`config.mk`:
```
export PLATFORM = ihp-sg13g2
export DESIGN_NAME = axis_bram_writer
export DESIGN_NICKNAME = d
export VERILOG_FILES = /design/src/rtl/axis_bram_writer.sv
export SDC_FILE = /design/constraint.sdc
export NUM_CORES = 1
export LEC_CHECK = 0
export ABC_CLOCK_PERIOD_IN_PS = 4200
export BUFFER_PORTS_ARGS = -buffer_cell sg13g2_buf_4
export CAP_MARGIN = 20
export CORE_ASPECT_RATIO = 1.2
export CORE_UTILIZATION = 61
export CTS_BUF_LIST = sg13g2_buf_4
export CTS_CLUSTER_DIAMETER = 50
export DETAILED_ROUTE_END_ITERATION = 12
export MAX_ROUTING_LAYER = Metal4
export PLACE_DENSITY = 0.95
export SLEW_MARGIN = 40
export SYNTH_ARGS = -nofsm -noshare
export SYNTH_HDL_FRONTEND = slang
export SYNTH_SLANG_ARGS = --single-unit
export TNS_END_PERCENT = 5
```
`constraint.sdc`:
```
create_clock -name aclk -period 4.2 [get_ports aclk]
set_input_delay 0 -clock aclk [delete_from_list [all_inputs] [get_ports aclk]]
set_output_delay 0 -clock aclk [all_outputs]
set_load 0.05 [all_outputs]
```
`src/rtl/axis_bram_writer.sv`:
```
// ---------------------------------------------------------------------------
// axis_bram_writer
//
// AXI-Stream slave that writes accepted beats into a BRAM port at consecutive
// word addresses starting at 0. Software arms a capture of `limit` words
// (0 = 2^ADDR_WIDTH). A pass ends at the limit or, optionally, on tlast.
// In one-shot mode the block then returns to idle. In continuous mode the
// pointer wraps to 0 and capture carries on.
//
// Ports
//   aclk, aresetn      clock, async active-low reset
//   limit              words per pass, latched on arm (0 = 2^ADDR_WIDTH)
//   arm                one-cycle pulse, starts a pass from idle or done
//   continuous         1 = ring mode, 0 = one-shot
//   stop_on_tlast      1 = a tlast beat ends the pass
//   s_axis_*           stream slave (never backpressures while capturing)
//   bram_*             BRAM write port; bram_clk is aclk
//   wr_count           words written in the current/last pass
//   busy               high while capturing
//   done               one-cycle pulse when a pass completes
//
// state   | meaning
// --------+-------------------------------------------------------------
// IDLE    | waiting for arm, stream not ready
// CAPTURE | accepting every beat, one BRAM write per beat
// DONE    | one-shot pass finished, done high for this single cycle
// ---------------------------------------------------------------------------
module axis_bram_writer #(
   parameter int DATA_WIDTH = 16,
   parameter int ADDR_WIDTH = 12
) (
   input  logic                      aclk,
   input  logic                      aresetn,
   input  logic [ADDR_WIDTH-1:0]     limit,
   input  logic                      arm,
   input  logic                      continuous,
   input  logic                      stop_on_tlast,
   input  logic [DATA_WIDTH-1:0]     s_axis_tdata,
   input  logic                      s_axis_tvalid,
   input  logic                      s_axis_tlast,
   output logic                      s_axis_tready,
   output logic [DATA_WIDTH-1:0]     bram_wrdata,
   output logic [ADDR_WIDTH-1:0]     bram_addr,
   output logic [DATA_WIDTH/8-1:0]   bram_we,
   output logic                      bram_en,
   output logic                      bram_clk,
   output logic [ADDR_WIDTH:0]       wr_count,
   output logic                      busy,
   output logic                      done
);

   localparam int WE_W = DATA_WIDTH / 8;
   localparam logic [ADDR_WIDTH:0] CNT_ONE = {{ADDR_WIDTH{1'b0}}, 1'b1};
   localparam logic [ADDR_WIDTH:0] CNT_FULL = {1'b1, {ADDR_WIDTH{1'b0}}};

   typedef enum logic [1:0] {
      ST_IDLE    = 2'd0,
      ST_CAPTURE = 2'd1,
      ST_DONE    = 2'd2
   } state_t;

   state_t                state;
   logic [ADDR_WIDTH:0]   ptr;
   logic [ADDR_WIDTH:0]   ptr_inc;
   logic [ADDR_WIDTH:0]   lim_int;
   logic [ADDR_WIDTH:0]   lim_arm;
   logic                  hs;
   logic                  eop;

   assign bram_clk      = aclk;
   assign s_axis_tready = (state == ST_CAPTURE);
   assign busy          = (state == ST_CAPTURE);

   assign hs      = s_axis_tvalid && s_axis_tready;
   assign ptr_inc = ptr + CNT_ONE;
   // ptr is one bit wider than the address so a full 2^ADDR_WIDTH pass
   // compares cleanly without aliasing address 0.
   assign eop     = (ptr_inc == lim_int) || (stop_on_tlast && s_axis_tlast);
   assign lim_arm = (limit == '0) ? CNT_FULL : {1'b0, limit};

   always_ff @(posedge aclk or negedge aresetn) begin
      if (!aresetn) begin
         state       <= ST_IDLE;
         ptr         <= '0;
         lim_int     <= '0;
         bram_addr   <= '0;
         bram_wrdata <= '0;
         bram_we     <= '0;
         bram_en     <= 1'b0;
         wr_count    <= '0;
         done        <= 1'b0;
      end else begin
         case (state)
            ST_IDLE: begin
               bram_we <= '0;
               bram_en <= 1'b0;
               done    <= 1'b0;
               if (arm) begin
                  state    <= ST_CAPTURE;
                  ptr      <= '0;
                  wr_count <= '0;
                  lim_int  <= lim_arm;
               end
            end

            ST_CAPTURE: begin
               if (hs) begin
                  bram_addr   <= ptr[ADDR_WIDTH-1:0];
                  bram_wrdata <= s_axis_tdata;
                  bram_we     <= {WE_W{1'b1}};
                  bram_en     <= 1'b1;
                  // done still high means the previous beat closed a ring
                  // pass, so this beat is the first of the new one.
                  wr_count    <= done ? CNT_ONE : (wr_count + CNT_ONE);
                  done        <= eop;
                  if (eop) begin
                     ptr <= '0;
                     if (!continuous) state <= ST_DONE;
                  end else begin
                     ptr <= ptr_inc;
                  end
               end else begin
                  bram_we <= '0;
                  bram_en <= 1'b0;
                  done    <= 1'b0;
                  // ring pass closed and no beat followed: show the fresh
                  // pass as empty so lim_int is visible for the done cycle only
                  if (done) wr_count <= '0;
               end
            end

            ST_DONE: begin
               bram_we <= '0;
               bram_en <= 1'b0;
               done    <= 1'b0;
               if (arm) begin
                  state    <= ST_CAPTURE;
                  ptr      <= '0;
                  wr_count <= '0;
                  lim_int  <= lim_arm;
               end else begin
                  state <= ST_IDLE;
               end
            end

            default: state <= ST_IDLE;
         endcase
      end
   end

endmodule

```
==> impl_metrics.yaml, run 1 <==
status:
  outcome: "finished with violations"
  violations: "fanout limit"
yosys:
  synth.lib_cells_used.distinct: 32
  syn_inst: 360
  yosys_register_bits: 71
  synth-main-ff-cell: "sg13g2_dfrbpq_1"
  seq_area_frac_synth_pct: 53.2
  synthMostInstantiatedCell: "sg13g2_dfrbpq_1"
  netlist_top_cells_count: "sg13g2_dfrbpq_1 (71), sg13g2_nand2_1 (42), sg13g2_mux2_1 (35)"
  number_of_warnings_issued_by_yosys: 1
  mappedNetlistNets: 395
  yosysTopAreaCell: "sg13g2_dfrbpq_1"
  mappedNetlistArea_um2: 6540
  synth_top_cell_area_share_pct: 53.2
  syn_area_per_cell_um2: 18.2
  synth_top_cells_by_area: "sg13g2_dfrbpq_1 (53%), sg13g2_mux2_1 (9.7%), sg13g2_nand2_1 (4.7%)"
sta:
  timing.max_slew.rel_slack_pct: 84.1
  finalHoldViolations: 0
  setup_repair_after_global_routing_missed_its_margin: "false"
  fin_skew_ns: 0.0137
  setup_tns_ns: 0
  worst_pin_slew_ns: 0.398
  timing_max_transition_violations_final: 0
  final_hold_slack_ns: 0.0710
  pins_over_their_fanout_limit: 1
  finalSetupViolations: 0
clock_network:
  cts_tree: "built"
  clockBufferDepth: 2
  path_clk_slew_ns: 0.05
  clock_tree.htree_level_count: 4
  post-cts-setup-buffer-count: 0
  clock_tree.root_cell: "sg13g2_buf_4"
  worstSkewPairLatency_ns: 0.30
  cts-buffers-inserted: 17
setup_path:
  critical_path.startpoint_type: "clock port"
  worst_path_required_ns: 4.20
  critPathBufInv: 3
  timing.critical_path.slowest_cell_delay_ns: 0.12
  worstSetupPathType: "clock port to primary output"
  cp_max_fo: 16
  critical_path.most_common_cell: "sg13g2_buf_4"
  timing.critical_path.arrival_ns: 2.45
  cp_slowest_cell: "sg13g2_buf_4"
  worst_path_dominant_cell_family: "buffers and inverters"
  worstPathCellList: "buf_4 > buf_4 > buf_4"
  endpoint_kind: "primary output"
pwr:
  power_leakage_nw: 187
  max-vdd-ir-drop_v: 0.00212
  power-per-cell-area_nw_per_um2: 287
  finalPower_mw: 2.49
final_layout:
  areaGrowthSynthToFinish_pct: 32.8
  nFillCells: 314
  insertedDiodeCount: 0
  final_core_util_pct: 84.2
  drive_gt1_share_pct: 21.8
  finalNetCount: 540
drt:
  drt-pass1-iter-count: 4
  metal4WireLength_mm: 1.29
  metal3_wl_mm: 5.47
  drt_iter0_drc: 278
  detail-route-antenna-nets: 0
  drc_errors: 0
  viasPerCell: 6.58
  drt-wirelength-per-cell_um: 29.6
  detail_route.wirelength_mm: 15.3
  detailroute.via_count: 3410
  metal2_length_mm: 8.56
floorplan:
  effective_utilization_at_floorplan_pct: 63.4
  die_wd_um: 130
  core_area_um2: 10300
  design.die.area_um2: 19200
  floorplan.io_pins: 83
  tap-cell-count: 0
  std_cell_rows: 29
  die_h_um: 148
place:
  gp_congestion: 0.609
  dp_hpwl_mm: 10.5
  count_of_port_buffers_added_during_placement: 82
grt:
  maximum_number_of_pins_on_one_net_before_global_route_repair: 17
  grt_pass1_wl_mm: 23.7
  grt_antenna_before_repair: 0
  track_usage_pct: 15.7
  vias_in_the_first_global_route: 3270
  grt_overflow: 0
hold_path:
  worst_hold_class: "primary input to flip-flop"
job:
  cap_violations: 0
-- final cells by class --
class	instances	area, µm²	area share, %
Clock buffer	26	377	4.35
Clock inverter	7	38.1	0.439
Timing Repair Buffer	147	1940	22.3
Inverter	12	67.1	0.773
Multi-Input combinational cell	255	2790	32.1
Sequential cell	71	3480	40.1
-- power by group --
part | switching, mW | internal [mW]
clock | 0.201 | 0.230
sequential | 0.108 | 1.16
combinational | 0.460 | 0.328
total | 0.770 | 1.72
-- cell families after synthesis --
family                    share of synthesized area, %
AOI/OAI and AO/OA                                 4.94
xor gates and xnor gates                          5.33
buffers and inverters                             4.19
DFF                                               53.2
muxes                                             9.71
and+or+nand+nor                                   22.6
-- worst paths after layout --
path | startpoint | end | slack [ns] | cells after the start
max | aclk | bram_clk | 1.75 | 3
min | stop_on_tlast | state[1] | 0.07 | 4
max reg2reg | ptr[4] | ptr[9] | 2.08 | 10
min reg2reg | bram_addr[9] | bram_addr[9] | 0.30 | 2
max in group asynchronous | aresetn | lim_int[10] | 3.12 | 5
min in group asynchronous | aresetn | done | 0.30 | 2
-- through the flow --
stage	instances	setup slack, ns	area (µm²)
6_report	518	1.75	8680
5_1_grt	518	1.72	8680
4_1_cts	518	1.75	8680
3_5_place_dp	455	2.01	7770
3_3_place_gp	455	2.01	7770
2_1_floorplan	360	1.94	6540
-- placed cells by master (no fill, tap or decap), types with 12 or more instances in the layout --
cell type and count:
sg13g2_nor3_1 12, sg13g2_dfrbpq_1 71, sg13g2_xnor2_1 13, sg13g2_dlygate4sd3_1 31, sg13g2_nor2_1 20, sg13g2_nand4_1 18, sg13g2_nor4_1 18, sg13g2_nand2_1 42
sg13g2_inv_1 18, sg13g2_buf_1 35, sg13g2_mux2_1 35, sg13g2_buf_4 107, sg13g2_nand3_1 22, sg13g2_o21ai_1 23
-- repair_timing --
item	CTS	global route
resized for setup	0	0
endpoints found under the hold margin	35	0
hold buffers	31	0
-- worst register-to-register path, delay by kind of cell (launching register included) --
kind                   cells  stage delay (ns)
buffers and inverters      3             0.54
AND/OR/NAND/NOR            6             1.12
flip-flops                 1             0.25
XOR/XNOR                   1             0.10
-- routing by layer --
metal	part of all wire, %	up-vias	GRT usage, %
Metal5	0	-	-
Metal4	8.4	0	1.44
Metal3	36	207	13.9
Metal2	56	1574	32.2
Metal1	-	1629	-
-- sequential cells by signal, indices dropped and copies added, names as in the netlist --
signal       count
bram_wrdata     16
lim_int         13
ptr             13
wr_count        13
bram_addr       12
state            2
bram_we          1
done             1
(Power assumes the default switching activity.)
==> run 2, diff against run 1 <==
--- a/config.mk
+++ b/config.mk
@@ -5,16 +5,16 @@
 export SDC_FILE = /design/constraint.sdc
 export NUM_CORES = 1
 export LEC_CHECK = 0
-export ABC_CLOCK_PERIOD_IN_PS = 4200
+export ABC_CLOCK_PERIOD_IN_PS = 2320
 export BUFFER_PORTS_ARGS = -buffer_cell sg13g2_buf_4
 export CAP_MARGIN = 20
 export CORE_ASPECT_RATIO = 1.2
-export CORE_UTILIZATION = 61
+export CORE_UTILIZATION = 56
 export CTS_BUF_LIST = sg13g2_buf_4
 export CTS_CLUSTER_DIAMETER = 50
 export DETAILED_ROUTE_END_ITERATION = 12
 export MAX_ROUTING_LAYER = Metal4
-export PLACE_DENSITY = 0.95
+export PLACE_DENSITY = 0.94
 export SLEW_MARGIN = 40
 export SYNTH_ARGS = -nofsm -noshare
 export SYNTH_HDL_FRONTEND = slang
==> constraint.sdc (replaced) <==
create_clock -name aclk -period 2.32 [get_ports aclk]
set_input_delay 0 -clock aclk [delete_from_list [all_inputs] [get_ports aclk]]
set_output_delay 0 -clock aclk [all_outputs]
set_load 0.05 [all_outputs]
==> impl_metrics.yaml, run 2 (synthesis gave the netlist of run 1 again) <==
status:
  outcome: "finished with violations"
  violations: "fanout limit"
floorplan:
  effective_utilization_at_floorplan_pct: 58.9
  die_wd_um: 134
  std_cell_rows: 30
  core_area_um2: 11100
  floorplan.io_pins: 83
  design.die.area_um2: 20500
  die_h_um: 153
  tap-cell-count: 0
final_layout:
  commonest_cells_after_routing_fill_and_taps_aside: "sg13g2_buf_4 (99), sg13g2_dfrbpq_1 (71), sg13g2_nand2_1 (42)"
  insertedDiodeCount: 0
  multi_input_comb_area_um2: 2790
  areaGrowthSynthToFinish_pct: 31.0
  final_core_util_pct: 77.1
  largest_register_ffs: 16
  drive_gt1_share_pct: 20.8
  registers.top_by_ff_count: "bram_wrdata"
  mostFrequentLayoutCell: "sg13g2_buf_4"
  final_cell_count_no_fill: 510
  register_area_um2: 3480
  fin_area_um2: 8570
  nFillCells: 406
  finalNetCount: 539
grt:
  grt_antenna_before_repair: 0
  vias_in_the_first_global_route: 3242
  track_usage_pct: 14.0
  maximum_number_of_pins_on_one_net_before_global_route_repair: 17
  grt_overflow: 0
  grt_pass1_wl_mm: 22.9
clock_network:
  cts-buffers-inserted: 17
  clock_tree.htree_level_count: 4
  clockBufferDepth: 2
  path_clk_slew_ns: 0.04
  cts_tree: "built"
  cts.hold.buffers_added: 31
  worstSkewPairLatency_ns: 0.29
  post-cts-setup-buffer-count: 0
  clock_tree.root_cell: "sg13g2_buf_4"
  post_cts.resized_instances: 0
place:
  placedInstanceArea_um2: 7770
  place_ws_ns: 0.429
  dp_hpwl_mm: 10.2
  dp_cells: 454
  gp_congestion: 0.623
  count_of_port_buffers_added_during_placement: 82
pwr:
  comb_power_share_pct: 33.1
  power_leakage_nw: 237
  power.switching_fraction_pct: 31.1
  max-vdd-ir-drop_v: 0.00864
  power.clock.fraction_pct: 14.1
  switchingPower_mw: 1.35
  seqPwrFrac_pct: 52.8
  finalPower_mw: 4.35
  internal_power_mw: 3.00
  power-per-cell-area_nw_per_um2: 508
setup_path:
  timing.reg2reg.setup_slack_ns: 0.35
  worstPathCellList: "nand4_1 > nor4_2 > nand4_1 > nand4_1 > nand4_1 > buf_1 > a21oi_1 > and2_1"
  cp_slowest_cell: "sg13g2_nand4_1"
  timing.critical_path.slowest_cell_delay_ns: 0.32
  worst_path_required_ns: 2.49
  critical_path.startpoint_type: "flip-flop"
  cp_max_fo: 8
  worstSetupPathType: "flip-flop to flip-flop"
  timing.critical_path.arrival_ns: 2.14
  critical_path.most_common_cell: "sg13g2_nand4_1"
  endpoint_kind: "flip-flop"
sta:
  finalHoldViolations: 0
  achievable-frequency_mhz: 508
  period_needed_ns: 1.97
  pins_over_their_fanout_limit: 1
  timing_max_transition_violations_final: 0
  fin_skew_ns: 0.00631
  timing.max_slew.rel_slack_pct: 84.9
  finalSetupViolations: 0
  setup_tns_ns: 0
  min_period_over_period_pct: 84.9
  worst_pin_slew_ns: 0.379
  setup_repair_after_global_routing_missed_its_margin: "false"
  final_hold_slack_ns: 0.0809
  fin_ws_ns: 0.351
drt:
  metal2_length_mm: 8.28
  detailroute.via_count: 3322
  drc_errors: 0
  drt_iter0_drc: 284
  detail-route-antenna-nets: 0
  drt-wirelength-per-cell_um: 28.5
  drt-pass1-iter-count: 5
  metal4WireLength_um: 926
  detail_route.wirelength_mm: 14.6
  metal3_wl_mm: 5.34
  viasPerCell: 6.51
hold_path:
  worst_hold_class: "primary input to flip-flop"
job:
  cap_violations: 0
## run 2: worst paths after layout
path	startpoint	to	depth (start not counted)
setup / recovery	ptr[4]	done	8
hold / removal	stop_on_tlast	state[1]	4
setup reg to reg	ptr[4]	done	8
hold reg to reg	bram_addr[7]	bram_addr[7]	2
max in group asynchronous	aresetn	bram_addr[3]	5
min in group asynchronous	aresetn	ptr[12]	2
## run 2: power by group through the flow
stage	Sequential, mW	Clock, mW	Combinational, mW
after floorplan	2.55	0.0363	0.623
after CTS	2.28	0.615	1.42
after global placement	2.28	0.0475	1.32
after detailed placement	2.30	0.0475	1.37
after global routing	2.33	0.670	1.53
final	2.30	0.614	1.44
## run 2: layout make-up
cell class | instances | area share [%]
clock buffers | 18 | 3.05
clock inverters | 8 | 0.508
inverters | 12 | 0.784
multi-input cells | 255 | 32.5
flip-flops and latches | 71 | 40.6
repair buffers | 146 | 22.5
## run 2: layer usage
metal | up-vias | GRT usage [%] | part of all wire (%)
Metal5 | - | - | 0
Metal4 | 0 | 0.382 | 6.4
Metal3 | 179 | 12.7 | 37
Metal2 | 1531 | 29.2 | 57
Metal1 | 1612 | - | -
## run 2: critical path: cells and delay by family, from the launching register on
kind	cells	cell delay [ns]
buf+inv	1	0.21
flops	1	0.27
compound gates	1	0.11
simple gates	6	1.25
==> run 3, diff against run 2 <==
--- a/config.mk
+++ b/config.mk
@@ -5,11 +5,12 @@
 export SDC_FILE = /design/constraint.sdc
 export NUM_CORES = 1
 export LEC_CHECK = 0
-export ABC_CLOCK_PERIOD_IN_PS = 2320
+export ABC_AREA = 1
+export ABC_CLOCK_PERIOD_IN_PS = 2050
 export BUFFER_PORTS_ARGS = -buffer_cell sg13g2_buf_4
 export CAP_MARGIN = 20
 export CORE_ASPECT_RATIO = 1.2
-export CORE_UTILIZATION = 56
+export CORE_UTILIZATION = 55
 export CTS_BUF_LIST = sg13g2_buf_4
 export CTS_CLUSTER_DIAMETER = 50
 export DETAILED_ROUTE_END_ITERATION = 12
==> constraint.sdc (replaced) <==
create_clock -name aclk -period 2.05 [get_ports aclk]
set_input_delay 0 -clock aclk [delete_from_list [all_inputs] [get_ports aclk]]
set_output_delay 0 -clock aclk [all_outputs]
set_load 0.05 [all_outputs]
==> impl_metrics.yaml, run 3 <==
drt:
  viasPerCell: 5.90
  drt-pass1-iter-count: 5
  metal2_length_mm: 7.30
  detailroute.via_count: 3165
  detail_route.wirelength_mm: 13.5
  drc_errors: 0
  detail-route-antenna-nets: 0
  drt_iter0_drc: 214
  metal3_wl_mm: 5.21
  metal4WireLength_um: 965
  drt-wirelength-per-cell_um: 25.2
yosys:
  synth.lib_cells_used.distinct: 22
  syn_inst: 363
  mappedNetlistArea_um2: 6130
  synth_top_cells_by_area: "sg13g2_dfrbpq_1 (57%), sg13g2_mux2_1 (7.4%), sg13g2_nor2_1 (6.5%)"
  yosysTopAreaCell: "sg13g2_dfrbpq_1"
  seq_area_frac_synth_pct: 56.7
  number_of_warnings_issued_by_yosys: 1
  synth_top_cell_area_share_pct: 56.7
  mappedNetlistNets: 398
  syn_area_per_cell_um2: 16.9
  yosys_register_bits: 71
  synth-main-ff-cell: "sg13g2_dfrbpq_1"
  netlist_top_cells_count: "sg13g2_dfrbpq_1 (71), sg13g2_nor2_1 (55), sg13g2_nand2_1 (45)"
  synthMostInstantiatedCell: "sg13g2_dfrbpq_1"
floorplan:
  design.die.area_um2: 19800
  tap-cell-count: 0
  die_h_um: 151
  core_area_um2: 10900
  effective_utilization_at_floorplan_pct: 56.3
  std_cell_rows: 30
  die_wd_um: 131
  floorplan.io_pins: 83
final_layout:
  finalNetCount: 558
  drive_gt1_share_pct: 21.6
  areaGrowthSynthToFinish_pct: 37.3
  mostFrequentLayoutCell: "sg13g2_buf_4"
  commonest_cells_after_routing_fill_and_taps_aside: "sg13g2_buf_4 (108), sg13g2_dfrbpq_1 (68), sg13g2_nor2_1 (55)"
  largest_register_ffs: 16
  nFillCells: 402
  registers.top_by_ff_count: "bram_wrdata"
  insertedDiodeCount: 0
clock_network:
  cts-buffers-inserted: 17
  clock_tree.htree_level_count: 4
  cts_tree: "built"
  path_clk_slew_ns: 0.05
  clockBufferDepth: 2
  clock_tree.root_cell: "sg13g2_buf_4"
  worstSkewPairLatency_ns: 0.29
setup_path:
  cp_max_fo: 5
  worst_path_required_ns: 2.22
  critical_path.startpoint_type: "flip-flop"
  worst_r2r_start: "ptr[1]"
  reg2reg_depth: 17
  endpoint_kind: "flip-flop"
  timing.reg2reg.setup_slack_ns: -0.005
  worstSetupPathType: "flip-flop to flip-flop"
  timing.critical_path.arrival_ns: 2.23
  r2r-end: "state[0]"
grt:
  vias_in_the_first_global_route: 3162
  grt_antenna_before_repair: 0
  track_usage_pct: 13.6
  maximum_number_of_pins_on_one_net_before_global_route_repair: 17
  grt_pass1_wl_mm: 21.1
  grt_overflow: 0
pwr:
  power.switching_fraction_pct: 33.9
  power-per-cell-area_nw_per_um2: 724
  power_leakage_nw: 232
  power.clock.fraction_pct: 14.1
  seqPwrFrac_pct: 48.0
  finalPower_mw: 6.10
  internal_power_mw: 4.03
  switchingPower_mw: 2.07
  max-vdd-ir-drop_v: 0.00544
  comb_power_share_pct: 37.9
sta:
  min_period_over_period_pct: 100
  final_hold_slack_ns: 0.00898
  timing.max_slew.rel_slack_pct: 90.4
  pins_over_their_fanout_limit: 1
  achievable-frequency_mhz: 487
  fin_ws_ns: -0.00534
  finalHoldViolations: 0
  period_needed_ns: 2.06
  finalSetupViolations: 2
  fin_skew_ns: 0.00822
  timing_max_transition_violations_final: 0
  worst_pin_slew_ns: 0.242
hold_path:
  worst_hold_path_depth: 3
  worstHoldStart: "arm"
  min_to: "state[0]"
  worst_hold_class: "primary input to flip-flop"
status:
  outcome: "finished with violations"
  violations: "fanout limit, setup timing"
place:
  dp_hpwl_mm: 9.29
  gp_congestion: 0.604
  count_of_port_buffers_added_during_placement: 82
job:
  cap_violations: 0
==> run 3: cell count changes after synthesis, sizes merged, moves of 7 or more <==
cell,delta
a21oi,+23
buf,-7
inv,+26
mux2,-10
nor2,+35
nor4,-17
o21ai,-18
xor2,-9
==> run 3: power groups by stage <==
| stage | sequential [mW] | combinational (mW) | clock, mW |
|---|---|---|---|
| CTS | 2.92 | 2.25 | 0.862 |
| finish | 2.93 | 2.31 | 0.859 |
| global route | 2.98 | 2.50 | 0.932 |
| floorplan | 3.35 | 0.982 | 0.0411 |
| global placement | 2.91 | 2.13 | 0.0538 |
| detailed placement | 2.93 | 2.19 | 0.0538 |
==> run 3: what timing repair did <==
action,in CTS,in global routing
pin swaps,1,5
setup buffers,2,16
hold buffers,29,0
resized for setup,0,5
endpoints found under the hold margin,33,0
setup endpoints to repair,12,16
==> run 3: worst max-delay path: stages, from the launching register on <==
cell	delay, ns
sg13g2_dfrbpq_2	0.22
sg13g2_nand3_1	0.18
sg13g2_nor3_2	0.14
sg13g2_nand4_1	0.12
sg13g2_buf_2	0.12
sg13g2_nor3_2	0.16
sg13g2_buf_1	0.12
sg13g2_nand2_2	0.07
sg13g2_nand2_1	0.06
sg13g2_nand2b_1	0.07
sg13g2_nand2_1	0.06
sg13g2_nor2b_1	0.11
sg13g2_nand3_1	0.18
sg13g2_nand3_1	0.10
sg13g2_buf_1	0.10
sg13g2_nand2_2	0.05
sg13g2_nand2_1	0.04
sg13g2_nand2_1	0.04
==> run 3: kinds of logic after synthesis <==
logic type,after synthesis,synth area share (%)
AOI/OAI and AO/OA,38,5.71
xor gates and xnor gates,11,2.60
muxes,25,7.40
DFF,71,56.7
and+or+nand+nor,165,22.3
buffers and inverters,53,5.27
==> run 3: cell type report <==
cell class                      instances  area [µm²]  share of cell area (%)
Timing Repair Buffer                  155        1980                    23.6
Multi-Input combinational cell        239        2330                    27.7
Sequential cell                        71        3480                    41.4
Clock buffer                           26         377                    4.48
Inverter                               38         207                    2.46
Clock inverter                          7        38.1                   0.452
==> run 3: per-stage QoR <==
stage	worst slack [ns]	utilization [%]	std cells	setup TNS [ns]	cell area (µm²)
3_5_place_dp	0.0222	68.0	457	0	7400
4_1_cts	0.00266	76.2	520	0	8290
5_1_grt	-0.145	77.4	536	-1.30	8420
6_report	-0.00534	77.4	536	-0.00800	8420
3_3_place_gp	0.196	68.0	457	0	7400
2_1_floorplan	0.431	-	363	0	6130
==> run 3: worst max path at each step <==
stage | slack (ns) | end | from | cells past startpoint
floorplan | 0.43 | ptr[10] | ptr[0] | 13
detailed placement | 0.02 | state[0] | ptr[0] | 13
global route | -0.15 | ptr[12] | ptr[1] | 15
finish | -0.005 | state[0] | ptr[1] | 17
global placement | 0.20 | state[0] | ptr[0] | 13
CTS | 0.003 | ptr[6] | ptr[0] | 13
==> run 3: per-layer routing <==
metal / vias to the layer above / global-route usage [%] / share of wire, %
Metal2: 1417 / 27.2 / 54
Metal3: 161 / 13.0 / 39
Metal4: 0 / 0.768 / 7.2
Metal1: 1587 / - / -
Metal5: - / - / 0
